$ cat src/rtl/mem_stage.sv
`default_nettype none
// +----------------------------------------------------------------------------+
// | mem_stage : EX/MEM register, data-memory req/ack access, MEM/WB register   |
// | Rev 1.0                                                                    |
// +----------------------------------------------------------------------------+
module mem_stage #(
    parameter logic [4:0] VEC_LOAD_MISALIGN  = 5'd4,
    parameter logic [4:0] VEC_STORE_MISALIGN = 5'd5
) (
    input  logic        clk,
    input  logic        rst_n,
    input  logic [31:0] alu_data_in,
    input  logic [31:0] rt_in,
    input  logic [7:0]  control_in,
    input  logic [4:0]  regdst_in,
    input  logic [4:0]  vector_in,
    input  logic [31:0] pc_in,
    input  logic        flush,
    input  logic [31:0] dmem_rdata,
    input  logic        dmem_ack,
    output logic        dmem_req,
    output logic        dmem_we,
    output logic [31:0] dmem_addr,
    output logic [31:0] dmem_wdata,
    output logic [3:0]  dmem_be,
    output logic        stall,
    output logic [31:0] ex_mem_data,
    output logic [4:0]  ex_mem_regdst,
    output logic        ex_mem_regwrite,
    output logic [31:0] wb_data,
    output logic [4:0]  wb_regdst,
    output logic        wb_regwrite,
    output logic [4:0]  wb_vector,
    output logic [31:0] wb_pc
);

    typedef enum logic [1:0] {
        S_IDLE = 2'd0,
        S_REQ  = 2'd1,
        S_DONE = 2'd2
    } state_t;

    logic [31:0] alu_q, alu_d, rt_q, rt_d, pc_q, pc_d;
    logic [7:1]  ctrl_q, ctrl_d;
    logic [4:0]  rd_q, rd_d, vec_q, vec_d;
    state_t      state_q, state_d;
    logic [31:0] ldbuf_q, ldbuf_d;
    logic [31:0] wb_data_q, wb_data_d, wb_pc_q, wb_pc_d;
    logic [4:0]  wb_regdst_q, wb_regdst_d, wb_vector_q, wb_vector_d;
    logic        wb_regwrite_q, wb_regwrite_d;

    logic        w_mem_read, w_mem_write, w_misalign, w_mem_op, w_eff_rw, w_req;
    logic [1:0]  w_size;
    logic [4:0]  w_eff_vec;
    logic [7:0]  w_byte;
    logic [15:0] w_half;
    logic [31:0] w_load;
    logic        w_unused;

    assign w_unused = control_in[0];

    // Exception resolution: an upstream vector outranks a local misalignment.
    always_comb begin
        w_mem_read  = ctrl_q[7];
        w_mem_write = ctrl_q[6];
        w_size      = ctrl_q[5:4];
        case (w_size)
            2'b01:   w_misalign = alu_q[0];
            2'b10:   w_misalign = 1'b0;
            default: w_misalign = |alu_q[1:0];
        endcase
        w_eff_vec = 5'd0;
        if (vec_q != 5'd0)
            w_eff_vec = vec_q;
        else if (w_misalign && w_mem_read)
            w_eff_vec = VEC_LOAD_MISALIGN;
        else if (w_misalign && w_mem_write)
            w_eff_vec = VEC_STORE_MISALIGN;
        w_mem_op = (w_mem_read | w_mem_write) && (w_eff_vec == 5'd0);
        w_eff_rw = ctrl_q[2] && (w_eff_vec == 5'd0);
        stall    = w_mem_op && (state_q != S_DONE);
    end

    always_comb begin
        w_req      = (state_q == S_REQ);
        dmem_req   = w_req;
        dmem_we    = w_req & w_mem_write;
        dmem_addr  = w_req ? {alu_q[31:2], 2'b00} : 32'd0;
        dmem_be    = 4'b0000;
        dmem_wdata = 32'd0;
        if (w_req) begin
            case (w_size)
                2'b01: begin
                    dmem_be    = alu_q[1] ? 4'b1100 : 4'b0011;
                    dmem_wdata = {2{rt_q[15:0]}};
                end
                2'b10: begin
                    dmem_be    = 4'b0001 << alu_q[1:0];
                    dmem_wdata = {4{rt_q[7:0]}};
                end
                default: begin
                    dmem_be    = 4'b1111;
                    dmem_wdata = rt_q;
                end
            endcase
        end
    end

    always_comb begin
        w_byte = ldbuf_q[{alu_q[1:0], 3'b000} +: 8];
        w_half = alu_q[1] ? ldbuf_q[31:16] : ldbuf_q[15:0];
        case (w_size)
            2'b01:   w_load = ctrl_q[1] ? {16'd0, w_half} : {{16{w_half[15]}}, w_half};
            2'b10:   w_load = ctrl_q[1] ? {24'd0, w_byte} : {{24{w_byte[7]}}, w_byte};
            default: w_load = ldbuf_q;
        endcase
    end

    always_comb begin
        state_d = state_q;
        ldbuf_d = ldbuf_q;
        case (state_q)
            S_IDLE: if (w_mem_op) state_d = S_REQ;
            S_REQ: begin
                if (dmem_ack) begin
                    ldbuf_d = dmem_rdata;
                    state_d = S_DONE;
                end
            end
            S_DONE:  state_d = S_IDLE;
            default: state_d = S_IDLE;
        endcase
    end

    // EX/MEM holds under stall; a flush only matters when it would advance.
    always_comb begin
        alu_d  = alu_q;
        rt_d   = rt_q;
        pc_d   = pc_q;
        ctrl_d = ctrl_q;
        rd_d   = rd_q;
        vec_d  = vec_q;
        if (!stall) begin
            if (flush) begin
                alu_d  = 32'd0;
                rt_d   = 32'd0;
                pc_d   = 32'd0;
                ctrl_d = 7'd0;
                rd_d   = 5'd0;
                vec_d  = 5'd0;
            end else begin
                alu_d  = alu_data_in;
                rt_d   = rt_in;
                pc_d   = pc_in;
                ctrl_d = control_in[7:1];
                rd_d   = regdst_in;
                vec_d  = vector_in;
            end
        end
    end

    always_comb begin
        wb_data_d     = 32'd0;
        wb_regdst_d   = 5'd0;
        wb_regwrite_d = 1'b0;
        wb_vector_d   = 5'd0;
        wb_pc_d       = 32'd0;
        if (!stall) begin
            wb_data_d     = ctrl_q[3] ? w_load : alu_q;
            wb_regdst_d   = rd_q;
            wb_regwrite_d = w_eff_rw;
            wb_vector_d   = w_eff_vec;
            wb_pc_d       = pc_q;
        end
    end

    always_ff @(posedge clk or negedge rst_n) begin
        if (!rst_n) begin
            state_q       <= S_IDLE;
            ldbuf_q       <= 32'd0;
            alu_q         <= 32'd0;
            rt_q          <= 32'd0;
            pc_q          <= 32'd0;
            ctrl_q        <= 7'd0;
            rd_q          <= 5'd0;
            vec_q         <= 5'd0;
            wb_data_q     <= 32'd0;
            wb_regdst_q   <= 5'd0;
            wb_regwrite_q <= 1'b0;
            wb_vector_q   <= 5'd0;
            wb_pc_q       <= 32'd0;
        end else begin
            state_q       <= state_d;
            ldbuf_q       <= ldbuf_d;
            alu_q         <= alu_d;
            rt_q          <= rt_d;
            pc_q          <= pc_d;
            ctrl_q        <= ctrl_d;
            rd_q          <= rd_d;
            vec_q         <= vec_d;
            wb_data_q     <= wb_data_d;
            wb_regdst_q   <= wb_regdst_d;
            wb_regwrite_q <= wb_regwrite_d;
            wb_vector_q   <= wb_vector_d;
            wb_pc_q       <= wb_pc_d;
        end
    end

    assign ex_mem_data     = alu_q;
    assign ex_mem_regdst   = rd_q;
    assign ex_mem_regwrite = w_eff_rw;
    assign wb_data         = wb_data_q;
    assign wb_regdst       = wb_regdst_q;
    assign wb_regwrite     = wb_regwrite_q;
    assign wb_vector       = wb_vector_q;
    assign wb_pc           = wb_pc_q;

endmodule
`default_nettype wire

$ cat config.mk
export PLATFORM = ihp-sg13g2
export DESIGN_NAME = mem_stage
export DESIGN_NICKNAME = d
export VERILOG_FILES = /design/src/rtl/mem_stage.sv
export SDC_FILE = /design/constraint.sdc
export NUM_CORES = 1
export LEC_CHECK = 0
export BUFFER_PORTS_ARGS = -buffer_cell sg13g2_buf_2
export CORE_ASPECT_RATIO = 0.5
export CORE_MARGIN = 24
export CORE_UTILIZATION = 53
export DETAILED_ROUTE_END_ITERATION = 10
export HOLD_SLACK_MARGIN = 0.02
export PLACE_DENSITY = 0.91
export SLEW_MARGIN = 20
export SYNTH_ARGS = -nofsm -noshare
export SYNTH_HDL_FRONTEND = slang
export SYNTH_SLANG_ARGS = --single-unit
export TNS_END_PERCENT = 10
$ cat constraint.sdc
create_clock -name clk -period 1.8 [get_ports clk]
set_input_delay 0.09 -clock clk [delete_from_list [all_inputs] [get_ports clk]]
set_output_delay 0.09 -clock clk [all_outputs]
set_load 0.01 [all_outputs]
# == Yosys cells after proc, flatten, opt, wreduce, memory -nomap -nowiden ==
# Cells that the tools add are included.
# op_classes
shifts,2
mux,29
n_eq_ne,6
bitwise_logic,2
n_reduce_logical,11
# ops
operator,n
32-bit two-way mux,10
32-bit case mux with 2 select lines,2
32-bit by 6-bit variable part select with 8-bit output,1
5-bit two-way mux,5
16-bit two-way mux,1
4-bit two-way mux,2
4-bit case mux with 2 select lines,1
7-bit two-way mux,1
3-bit two-way mux,2
2-bit != test (second input constant),3
1-bit logical AND,5
5-bit logical NOT,1
5-bit nonzero test,1
2-bit by 1-bit equality test with 1-bit output (second input constant),2
2-bit two-way mux,2
2-bit case mux with 2 select lines,1
2-bit AND reduction,2
1-bit by 2-bit << shifter with 4-bit output (first input constant),1
2-bit equality test (second input constant),1
2-bit logical NOT,1
1-bit case mux with 2 select lines,1
2-bit OR reduction,1
1-bit AND,1
1-bit two-way mux,1
1-bit bitwise OR,1
# word_totals
output_inout_bits,184
word_cells,63
reg_bits,222

# == Longest topological paths before layout ==
# Gate-level depths: netlist of run 1.
# logic_depth
word_depth,10
mapped_depth,9
ltp_nobuf,5

# == Worst setup path before layout of run 1 ==
# OpenSTA, ideal clock, no wires.
# synth_timing
path_kind,reg-to-reg
start,register vec_q[1]
end,"register alu_q[22], in the netlist ex_mem_data[22]"
setup_time_ns,0.118
stages_incl_launch_ff,10
arrival_ns,1.151
path_slack_ns,0.531
path_cell_list,dfrbpq_1 -> or4_1 -> buf_4 -> or4_1 -> a21o_1 -> buf_4 -> buf_16 -> buf_16 -> buf_16 -> mux2_1
# synth_via
elab_chain_cells,5
# synth_rtl
item,line,rtl
from (decl),45,"logic [4:0] rd_q, rd_d, vec_q, vec_d;"
from (signal assigned),200,vec_q <= vec_d;
5-bit nonzero test,73,if (vec_q != 5'd0)
5-bit two-way mux (*),73,
5-bit logical NOT (*),79,w_mem_op = (w_mem_read | w_mem_write) && (w_eff_vec == 5'd0);
1-bit logical AND (*),79,
1-bit logical AND (*),81,stall = w_mem_op && (state_q != S_DONE);
to (signal assigned),195,alu_q <= alu_d;
to (decl),43,"logic [31:0] alu_q, alu_d, rt_q, rt_d, pc_q, pc_d;"
# Mark *: on every way between the ends. The rest lies on a longest branch, timed or not.
# A chain may end at the register's enable or synchronous reset.

# == Worst setup path after layout of run 1 ==
# layout_timing
start,register vec_q[3]
end,output port stall
# layout_via
elab_chain_cells,5
# layout_rtl
item,line,rtl
5-bit nonzero test,73,
5-bit two-way mux (*),73,
5-bit logical NOT (*),79,
1-bit logical AND (*),79,
1-bit logical AND (*),81,
to (decl),26,"output logic stall,"
# Marks and branches as above.

==> impl_metrics.toml, run 1 <==
[outcome]
outcome = "finished, final reports clean"

[clock_network]
clkSinkCount = 222
tritoncts_clock_tree = "done"
worstSkewPairLatency_ns = 0.29
cts_inserted_buffers = 33
post-cts-setup-buffers = 0
h-tree-depth = 2
clock_root_buffer_master = "sg13g2_buf_8"
path_clk_slew_ns = 0.03
cts_max_path_buffers = 3

[power]
p_per_area_mw_per_mm2 = 585
vdd_ir_drop_max_v = 0.00587
power.leakage_nw = 863

[routing]
firstDrtPassIters = 7
detail_route.wl_per_cell_um = 38.9
drt-total-wl_um = 54800
vias_per_cell = 6.91
via_count = 9739
first_iter_violations = 1052
antenna_violating_nets_post_route = 0
residual_drc_count = 0

[finish]
synthToLayoutAreaGrowth_pct = 28.3
finalInstanceArea_mm2 = 0.0240
layout.nets = 1560
final_layout_size_suffix_gt1_share_pct = 27.3
most_common_cell_after_layout_fill_and_taps_aside = "sg13g2_buf_2"
nFillCells = 1326
insertedDiodeCount = 0
layout.cells.most_common_list = "sg13g2_buf_2 (339), sg13g2_dfrbpq_1 (222), sg13g2_mux2_1 (150)"

[floorplan]
placeableCoreArea_mm2 = 0.0341
die_width_um = 314
rows = 34
io-pin-count = 334
tap-cell-count = 0
die_area_mm2 = 0.0568
initial_utilization_pct = 54.9
floorplan.die.height_um = 181

[timing]
timing_hold_violations_final = 0
setup_viol = 0
max_slew.worst_pin.slew_ns = 0.427
slew-limit-headroom_pct = 83.0
fin_crit_ns = 1.71
achievable-frequency_mhz = 584
final-max-slew-violation-count = 0
drv_fanout = 0
setup_repair_after_global_routing_missed_its_margin = "false"
timing.final.ws_setup_ns = 0.0889
fin_skew_ns = 0.00690
hold_slack_ns = 0.0541
fin_tns_setup_ns = 0
period_share_pct = 95.1

[setup_path]
critical_path_arrival_ns = 1.62
timing.critical_path.cells = "or4_1 -> or4_1 -> a21o_2 -> buf_1 -> inv_2 -> buf_4 -> buf_2"
worst_path_most_repeated_cell = "sg13g2_or4_1"
cpPeakStageDelay_ns = 0.28
worst_setup_path_start_kind = "register"
required_time_of_the_critical_path_ns = 1.71
cp_slowest_cell = "sg13g2_or4_1"
crit_fanout = 8
worstSetupEndpointType = "output port"
crit_type = "reg -> out"

[global_routing]
grt_first_pass_wirelength_um = 78000
grt_antenna_before_repair = 0
globalRouteOverflowTotal = 0
global_route.usage.total_pct = 12.0
grt_max_degree = 9
first_global_vias = 9146

[yosys]
synth.avg_cell_area_um2 = 20.1
synth_area_mm2 = 0.0187
ys_ff_latch = 222
synthDistinctLibCells = 29
sequential_share_of_the_synthesized_area_pct = 58.1
synth.yosys.warnings = 1
synthCells = 934

[placed_design]
finalWeightedCongestion = 0.525
placed_cell_area_mm2 = 0.0220
place_ws_ns = 0.190
port_buffers = 330
dp.final_hpwl_um = 38800

[hold_path]
hold_path_class = "in -> reg"

[run]
max-cap-violations = 0
-- kinds of logic after synthesis --
family	synth area share (%)
other cells	0.0388
simple gates	14.9
compound gates	6.50
flops	58.1
buf+inv	5.98
mux	14.5
-- state kept, by name, summed over array words and instances (netlist names), 7 cells and up --
name and cells:
pc_q 32, wb_data 32, ctrl_q 7, ldbuf_q 32, wb_pc 32, rt_q 32, ex_mem_data 32
-- critical path, delay by kind of cell (launching register included) --
kind | cells | cell delay [ns]
buffers and inverters | 4 | 0.45
AO/OA/AOI/OAI | 1 | 0.20
flip-flops | 1 | 0.18
AND/OR/NAND/NOR | 2 | 0.49
-- cells in the mapped netlist --
cell,count,area [µm²]
sg13g2_dfrbpq_1,222,10900
sg13g2_mux2_1,150,2720
sg13g2_nor2b_1,111,1010
sg13g2_nand2_1,78,566
sg13g2_inv_1,48,261
sg13g2_and2_1,47,426
sg13g2_nor2_1,44,319
sg13g2_buf_1,41,298
sg13g2_a221oi_1,34,494
sg13g2_a21oi_1,29,263
sg13g2_o21ai_1,29,263
sg13g2_a22oi_1,17,184
sg13g2_buf_2,16,145
sg13g2_nand2b_1,16,145
sg13g2_buf_4,14,203
sg13g2_nand3_1,8,72.6
sg13g2_nor3_1,7,63.5
sg13g2_buf_16,4,181
sg13g2_nor4_1,3,32.7
sg13g2_or2_1,3,27.2
sg13g2_and4_1,2,29.0
sg13g2_nand3b_1,2,25.4
sg13g2_nor3_2,2,32.7
sg13g2_or4_1,2,29.0
sg13g2_a21o_1,1,12.7
sg13g2_buf_8,1,23.6
sg13g2_inv_2,1,7.26
sg13g2_nor2_2,1,10.9
sg13g2_tielo,1,7.26
-- final timing paths --
path | to | startpoint | slack, ns | cells past startpoint
setup / recovery | stall | vec_q[3] | 0.09 | 7
hold / removal | ldbuf_q[26] | dmem_rdata[26] | 0.05 | 2
setup reg to reg | wb_data[28] | ctrl_q[5] | 0.14 | 6
hold reg to reg | wb_vector[1] | vec_q[1] | 0.21 | 0
max in group asynchronous | wb_pc[11] | rst_n | 1.00 | 4
min in group asynchronous | ex_mem_data[28] | rst_n | 0.22 | 2
-- cell type report --
cell class                 instances  area [µm²]  area share (%)
multi-input combinational        586        6730            28.0
timing repair buffer             516        4740            19.7
clock buffer                      33        1390            5.78
sequential                       222       10900            45.3
inverter                          49         269            1.12
clock inverter                     1        7.26          0.0302
tie                                2        14.5          0.0604
-- repair_timing --
action | 4_1_cts | 5_1_grt
endpoints found under the hold margin | 36 | 1
setup endpoints to repair | 0 | 9
resized for setup | 0 | 4
hold buffers | 36 | 1
-- report_power, final --
part / internal (mW) / switching (mW) / total [mW]
sequential: 7.67 / 0.413 / 8.09
clock: 2.45 / 1.41 / 3.87
combinational: 1.00 / 1.10 / 2.10
total: 11.1 / 2.92 / 14.1
-- routing by layer --
metal   GRT usage (%)  wire length (µm)
Metal5              0               132
Metal4           2.85              7240
Metal3           13.3             17100
Metal2           34.4             30300
-- metrics by stage --
step / utilization, % / total power [mW] / instances
2_1_floorplan: - / 9.09 / 935
3_3_place_gp: 64.5 / 9.86 / 1337
3_5_place_dp: 64.5 / 9.97 / 1338
4_1_cts: 70.3 / 13.9 / 1408
5_1_grt: 70.4 / 14.4 / 1409
6_report: 70.4 / 14.1 / 1409
Power figures use the tool's default switching activity.
==> run 2: changes to the inputs <==
- CORE_UTILIZATION: 53 -> 54
- CTS_BUF_LIST: unset -> sg13g2_buf_4
- PLACE_DENSITY: 0.91 -> 0.92
==> impl_metrics.toml, run 2 (synthesized netlist as in run 1, its figures left out) <==
[timing]
setup_viol = 0
slew-limit-headroom_pct = 81.4
fin_crit_ns = 1.78
drv_fanout = 0
final-max-slew-violation-count = 0
fin_skew_ns = 0.0281
timing_hold_violations_final = 0
period_share_pct = 99.1
achievable-frequency_mhz = 561
fin_tns_setup_ns = 0
timing.final.ws_setup_ns = 0.0165
max_slew.worst_pin.slew_ns = 0.466

[routing]
metal2_length_um = 32800
vias_per_cell = 7.18
routed-wl-metal3_um = 20100
detail_route.wl_per_cell_um = 42.1
residual_drc_count = 0
first_iter_violations = 1452
metal4WireLength_um = 12200
via_count = 11100
firstDrtPassIters = 5
antenna_violating_nets_post_route = 0
drt-total-wl_um = 65400

[global_routing]
grt_antenna_before_repair = 0
globalRouteOverflowTotal = 0
global_route.usage.total_pct = 13.9
grt_max_degree = 9
grt_first_pass_wirelength_um = 87000
first_global_vias = 10200

[setup_path]
cp_slowest_cell = "sg13g2_or4_1"
logic_depth_of_the_worst_register_to_register_path = 7
worst_setup_path_start_kind = "register"
critPathCapture = "stall"
rrSetupSlack_ns = 0.04
crit_buf_inv = 3
crit_type = "reg -> out"
r2r-start = "ctrl_q[5]"
critical_path_arrival_ns = 1.69
crit_fanout = 8
r2r-end = "wb_data[12]"
required_time_of_the_critical_path_ns = 1.71
critical-path-top-delay-family = "simple AND/OR/NAND/NOR gates"
worstSetupEndpointType = "output port"
worstSetupStartpoint = "vec_q[1]"
timing.critical_path.cells = "or4_1 -> or4_1 -> a21o_2 -> inv_4 -> buf_2 -> buf_2"
timing.critical_path.depth = 6
cpPeakStageDelay_ns = 0.30

[floorplan]
floorplan.die.height_um = 180
placeableCoreArea_mm2 = 0.0338
initial_utilization_pct = 55.4
tap-cell-count = 0
die_width_um = 311
io-pin-count = 334
rows = 34
die_area_mm2 = 0.0559

[finish]
final_layout_size_suffix_gt1_share_pct = 26.5
nFillCells = 1141
synthToLayoutAreaGrowth_pct = 34.8
postLayoutCoreUtil_pct = 74.7
finalInstanceArea_mm2 = 0.0252
insertedDiodeCount = 0
most_common_cell_after_layout_fill_and_taps_aside = "sg13g2_buf_2"
layout.cells.most_common_list = "sg13g2_buf_2 (348), sg13g2_dfrbpq_1 (221), sg13g2_mux2_1 (150)"
layout.nets = 1677

[power]
p_per_area_mw_per_mm2 = 510
switching_share_of_power_pct = 23.9
power_dissipated_by_switching_net_loads_mw = 3.08
gate_power_share_pct = 18.1
vdd_ir_drop_max_v = 0.00891
power.leakage_nw = 798
power_mw = 12.9
clock_network_power_share_pct = 19.1
power.share.sequential_pct = 62.8
cellInternalPower_mw = 9.80

[clock_network]
path_clk_slew_ns = 0.06
cts_inserted_buffers = 43
cts_max_path_buffers = 3
worstSkewPairLatency_ns = 0.38
tritoncts_clock_tree = "done"
clock_root_buffer_master = "sg13g2_buf_4"
clkSinkCount = 222
h-tree-depth = 3

[outcome]
outcome = "finished, final reports clean"

[hold_path]
hold_path_class = "in -> reg"

[placed_design]
placed_cell_area_mm2 = 0.0219
port_buffers = 330
place_ws_ns = 0.0485
dp.final_hpwl_um = 38600
finalWeightedCongestion = 0.528

[run]
max-cap-violations = 0
==> run 2: cell types whose count changed in the layout (fill, tap and decap cells not counted) <==
cell / before / now
sg13g2_dlygate4sd3_1: 37 / 147
sg13g2_buf_1: 135 / 127
sg13g2_buf_2: 339 / 348
sg13g2_dfrbpq_2: 0 / 1
sg13g2_inv_2: 2 / 4
sg13g2_buf_16: 28 / 0
sg13g2_buf_4: 4 / 49
sg13g2_inv_1: 48 / 63
sg13g2_nor2b_1: 111 / 110
sg13g2_nor2b_2: 0 / 1
sg13g2_dfrbpq_1: 222 / 221
sg13g2_inv_4: 0 / 3
sg13g2_buf_8: 6 / 1
==> run 2: worst register-to-register path, stage by stage (launching register included) <==
cell and delay, ns:
sg13g2_dfrbpq_1 0.25, sg13g2_buf_1 0.20, sg13g2_buf_1 0.23, sg13g2_buf_1 0.24, sg13g2_nand2_1 0.12, sg13g2_o21ai_1 0.14
sg13g2_a22oi_1 0.20, sg13g2_a221oi_1 0.22
==> run 2: how the worst min path moves through the flow <==
stage / startpoint / end / slack (ns) / cells past startpoint
global route: flush / vec_q[0] / 0.15 / 3
floorplan: vector_in[0] / vec_q[0] / 0.18 / 2
detailed placement: vec_q[3] / wb_vector[3] / 0.20 / 0
CTS: rt_in[26] / rt_q[26] / 0.03 / 3
finish: flush / vec_q[0] / 0.17 / 3
global placement: vec_q[3] / wb_vector[3] / 0.19 / 0
==> run 2: power by group through the flow <==
stage	Sequential, mW	Combinational [mW]	Clock (mW)
2_1_floorplan	8.00	1.09	0
3_3_place_gp	8.05	1.79	0
3_5_place_dp	8.09	1.87	0
4_1_cts	8.00	2.11	2.26
5_1_grt	8.11	2.45	2.60
6_report	8.09	2.33	2.46
==> run 2: area by class of cell <==
cell class / instances / area [µm²] / area share, %
tie: 2 / 14.5 / 0.0575
multi-input combinational: 586 / 6740 / 26.7
clock buffer: 49 / 711 / 2.82
sequential: 222 / 10900 / 43.1
timing repair buffer: 623 / 6500 / 25.8
clock inverter: 21 / 132 / 0.525
inverter: 49 / 272 / 1.08
==> run 2: per-layer routing <==
layer / global-route usage [%] / up-vias / share of wire (%)
Metal5: 0 / - / 0.39
Metal3: 14.9 / 1233 / 31
Metal1: - / 4530 / -
Metal2: 39.9 / 5328 / 50
Metal4: 4.58 / 56 / 19
==> run 2: timing repair <==
item                                    4_1_cts  5_1_grt
setup buffers                                 2        0
pin swaps                                     0        2
gates resized for setup                       1       17
endpoints found under the setup margin        2       40
endpoints found under the hold margin       144        3
hold buffers                                144        3
==> run 2: through the flow <==
stage | hold slack, ns | instances
2_1_floorplan | 0.177 | 935
3_3_place_gp | 0.194 | 1332
3_5_place_dp | 0.197 | 1333
4_1_cts | 0.0258 | 1549
5_1_grt | 0.151 | 1552
6_report | 0.166 | 1552
==> run 3: changes to the inputs <==
- CORE_MARGIN: 24 -> unset
- RECOVER_POWER: unset -> 100
==> impl_metrics.toml, run 3 (synthesized netlist as in run 1, its figures left out) <==
[outcome]
outcome = "complete, but fails checks"
violations = "setup timing"

[global_routing]
grt_first_pass_wirelength_um = 82800
global_route.usage.total_pct = 14.5
grt_antenna_before_repair = 0
first_global_vias = 10000
globalRouteOverflowTotal = 0
grt_max_degree = 9

[timing]
slew-limit-headroom_pct = 76.0
max_slew.worst_pin.slew_ns = 0.601
period_share_pct = 103
fin_tns_setup_ns = -0.167
drv_fanout = 0
achievable-frequency_mhz = 538
final-max-slew-violation-count = 0
fin_crit_ns = 1.86
timing.final.ws_setup_ns = -0.0592
timing_hold_violations_final = 0
fin_skew_ns = 0.0278
setup_viol = 3

[finish]
nFillCells = 1255
most_common_cell_after_layout_fill_and_taps_aside = "sg13g2_buf_1"
synthToLayoutAreaGrowth_pct = 33.6
final_layout_size_suffix_gt1_share_pct = 18.6
layout.cells.most_common_list = "sg13g2_buf_1 (249), sg13g2_dfrbpq_1 (222), sg13g2_buf_2 (220)"
insertedDiodeCount = 0
layout.nets = 1674

[clock_network]
path_clk_slew_ns = 0.07
worstSkewPairLatency_ns = 0.39
cts_inserted_buffers = 42
tritoncts_clock_tree = "done"
cts_max_path_buffers = 3
clkSinkCount = 222
h-tree-depth = 3
clock_root_buffer_master = "sg13g2_buf_4"

[floorplan]
die_width_um = 298
io-pin-count = 334
tap-cell-count = 0
die_area_mm2 = 0.0497
floorplan.die.height_um = 167
placeableCoreArea_mm2 = 0.0338
rows = 34
initial_utilization_pct = 55.4

[setup_path]
worstSetupEndpointType = "output port"
rrSetupSlack_ns = -0.06
critical_path_arrival_ns = 1.77
r2r-end = "wb_data[2]"
crit_type = "reg -> out"
crit_fanout = 8
timing.critical_path.cells = "buf_1 -> or2_1 -> a22oi_1 -> and2_1 -> buf_2"
required_time_of_the_critical_path_ns = 1.71
cp_slowest_cell = "sg13g2_a22oi_1"
cpPeakStageDelay_ns = 0.46
worst_setup_path_start_kind = "register"
r2r-start = "ctrl_q[5]"
logic_depth_of_the_worst_register_to_register_path = 6

[run]
max-cap-violations = 0

[routing]
antenna_violating_nets_post_route = 0
residual_drc_count = 0
firstDrtPassIters = 5
first_iter_violations = 1340
routed-wl-metal3_um = 20200
via_count = 11000
metal4WireLength_um = 11700
drt-total-wl_um = 62500
metal2_length_um = 30500
vias_per_cell = 7.13
detail_route.wl_per_cell_um = 40.4

[hold_path]
hold-path-endpoint = "wb_vector[4]"
worstHoldPathCells = 0
hold_path_class = "reg -> reg"
min_from = "vec_q[4]"

[placed_design]
port_buffers = 330
finalWeightedCongestion = 0.508
place_ws_ns = 0.194
dp.final_hpwl_um = 35600

[power]
power_mw = 12.8
p_per_area_mw_per_mm2 = 511
vdd_ir_drop_max_v = 0.00945
power.leakage_nw = 790
[run 3: changes by cell type in the layout (fill, tap and decap cells not counted), sizes merged]
cell,previous run,this run
dlygate4sd3,147,149
inv,70,66
buf,525,521
[run 3: cell type report]
type / instances / area, µm² / share of cell area, %
Sequential cell: 222 / 10900 / 43.5
Tie cell: 2 / 14.5 / 0.0580
Clock buffer: 49 / 711 / 2.84
Clock inverter: 17 / 109 / 0.435
Timing Repair Buffer: 621 / 6290 / 25.1
Inverter: 49 / 272 / 1.09
Multi-Input combinational cell: 586 / 6750 / 27.0
[run 3: critical path: cells and delay by family, from the launching register on]
family / cells / cell delay, ns
AO/OA/AOI/OAI: 1 / 0.46
AND/OR/NAND/NOR: 2 / 0.37
buffers and inverters: 2 / 0.29
flip-flops: 1 / 0.26
[run 3: how the worst max path moves through the flow]
stage                   startpoint              end  slack [ns]  cells after the start
floorplan                 vec_q[1]  ex_mem_data[22]        0.53                      9
global placement          vec_q[1]  ex_mem_data[11]        0.24                      6
detailed placement        vec_q[1]  ex_mem_data[11]        0.19                      6
CTS                      ctrl_q[5]   dmem_wdata[16]       0.001                      7
global route             ctrl_q[5]       wb_data[2]       -0.12                      6
finish              ex_mem_data[1]       dmem_be[0]       -0.06                      5
[run 3: metrics by stage]
stage	hold slack (ns)	utilization (%)	cell area, µm²	std cells
after floorplan	0.177	-	18700	935
after global placement	0.196	64.8	21900	1326
after detailed placement	0.200	64.8	21900	1326
after CTS	0.0281	74.4	25200	1540
after global routing	0.237	74.0	25000	1546
final	0.246	74.0	25000	1546
[run 3: what timing repair did]
item | 4_1_cts | 5_1_grt
gates resized for setup | 4 | 11
setup endpoints to repair | 5 | 23
pin swaps | 0 | 1
setup buffers | 0 | 5
hold buffers | 148 | 1
hold endpoints to repair | 149 | 1
[run 3: power breakdown]
group          internal (mW)  switching, mW
Clock                   1.04           1.38
Sequential              7.62          0.473
Combinational           1.07           1.18
Total                   9.74           3.04
[run 3: per-layer routing]
metal | share of wire, % | global-route usage [%]
Metal2 | 49 | 41.5
Metal3 | 32 | 16.0
Metal4 | 19 | 3.96
Metal5 | 0.10 | 0
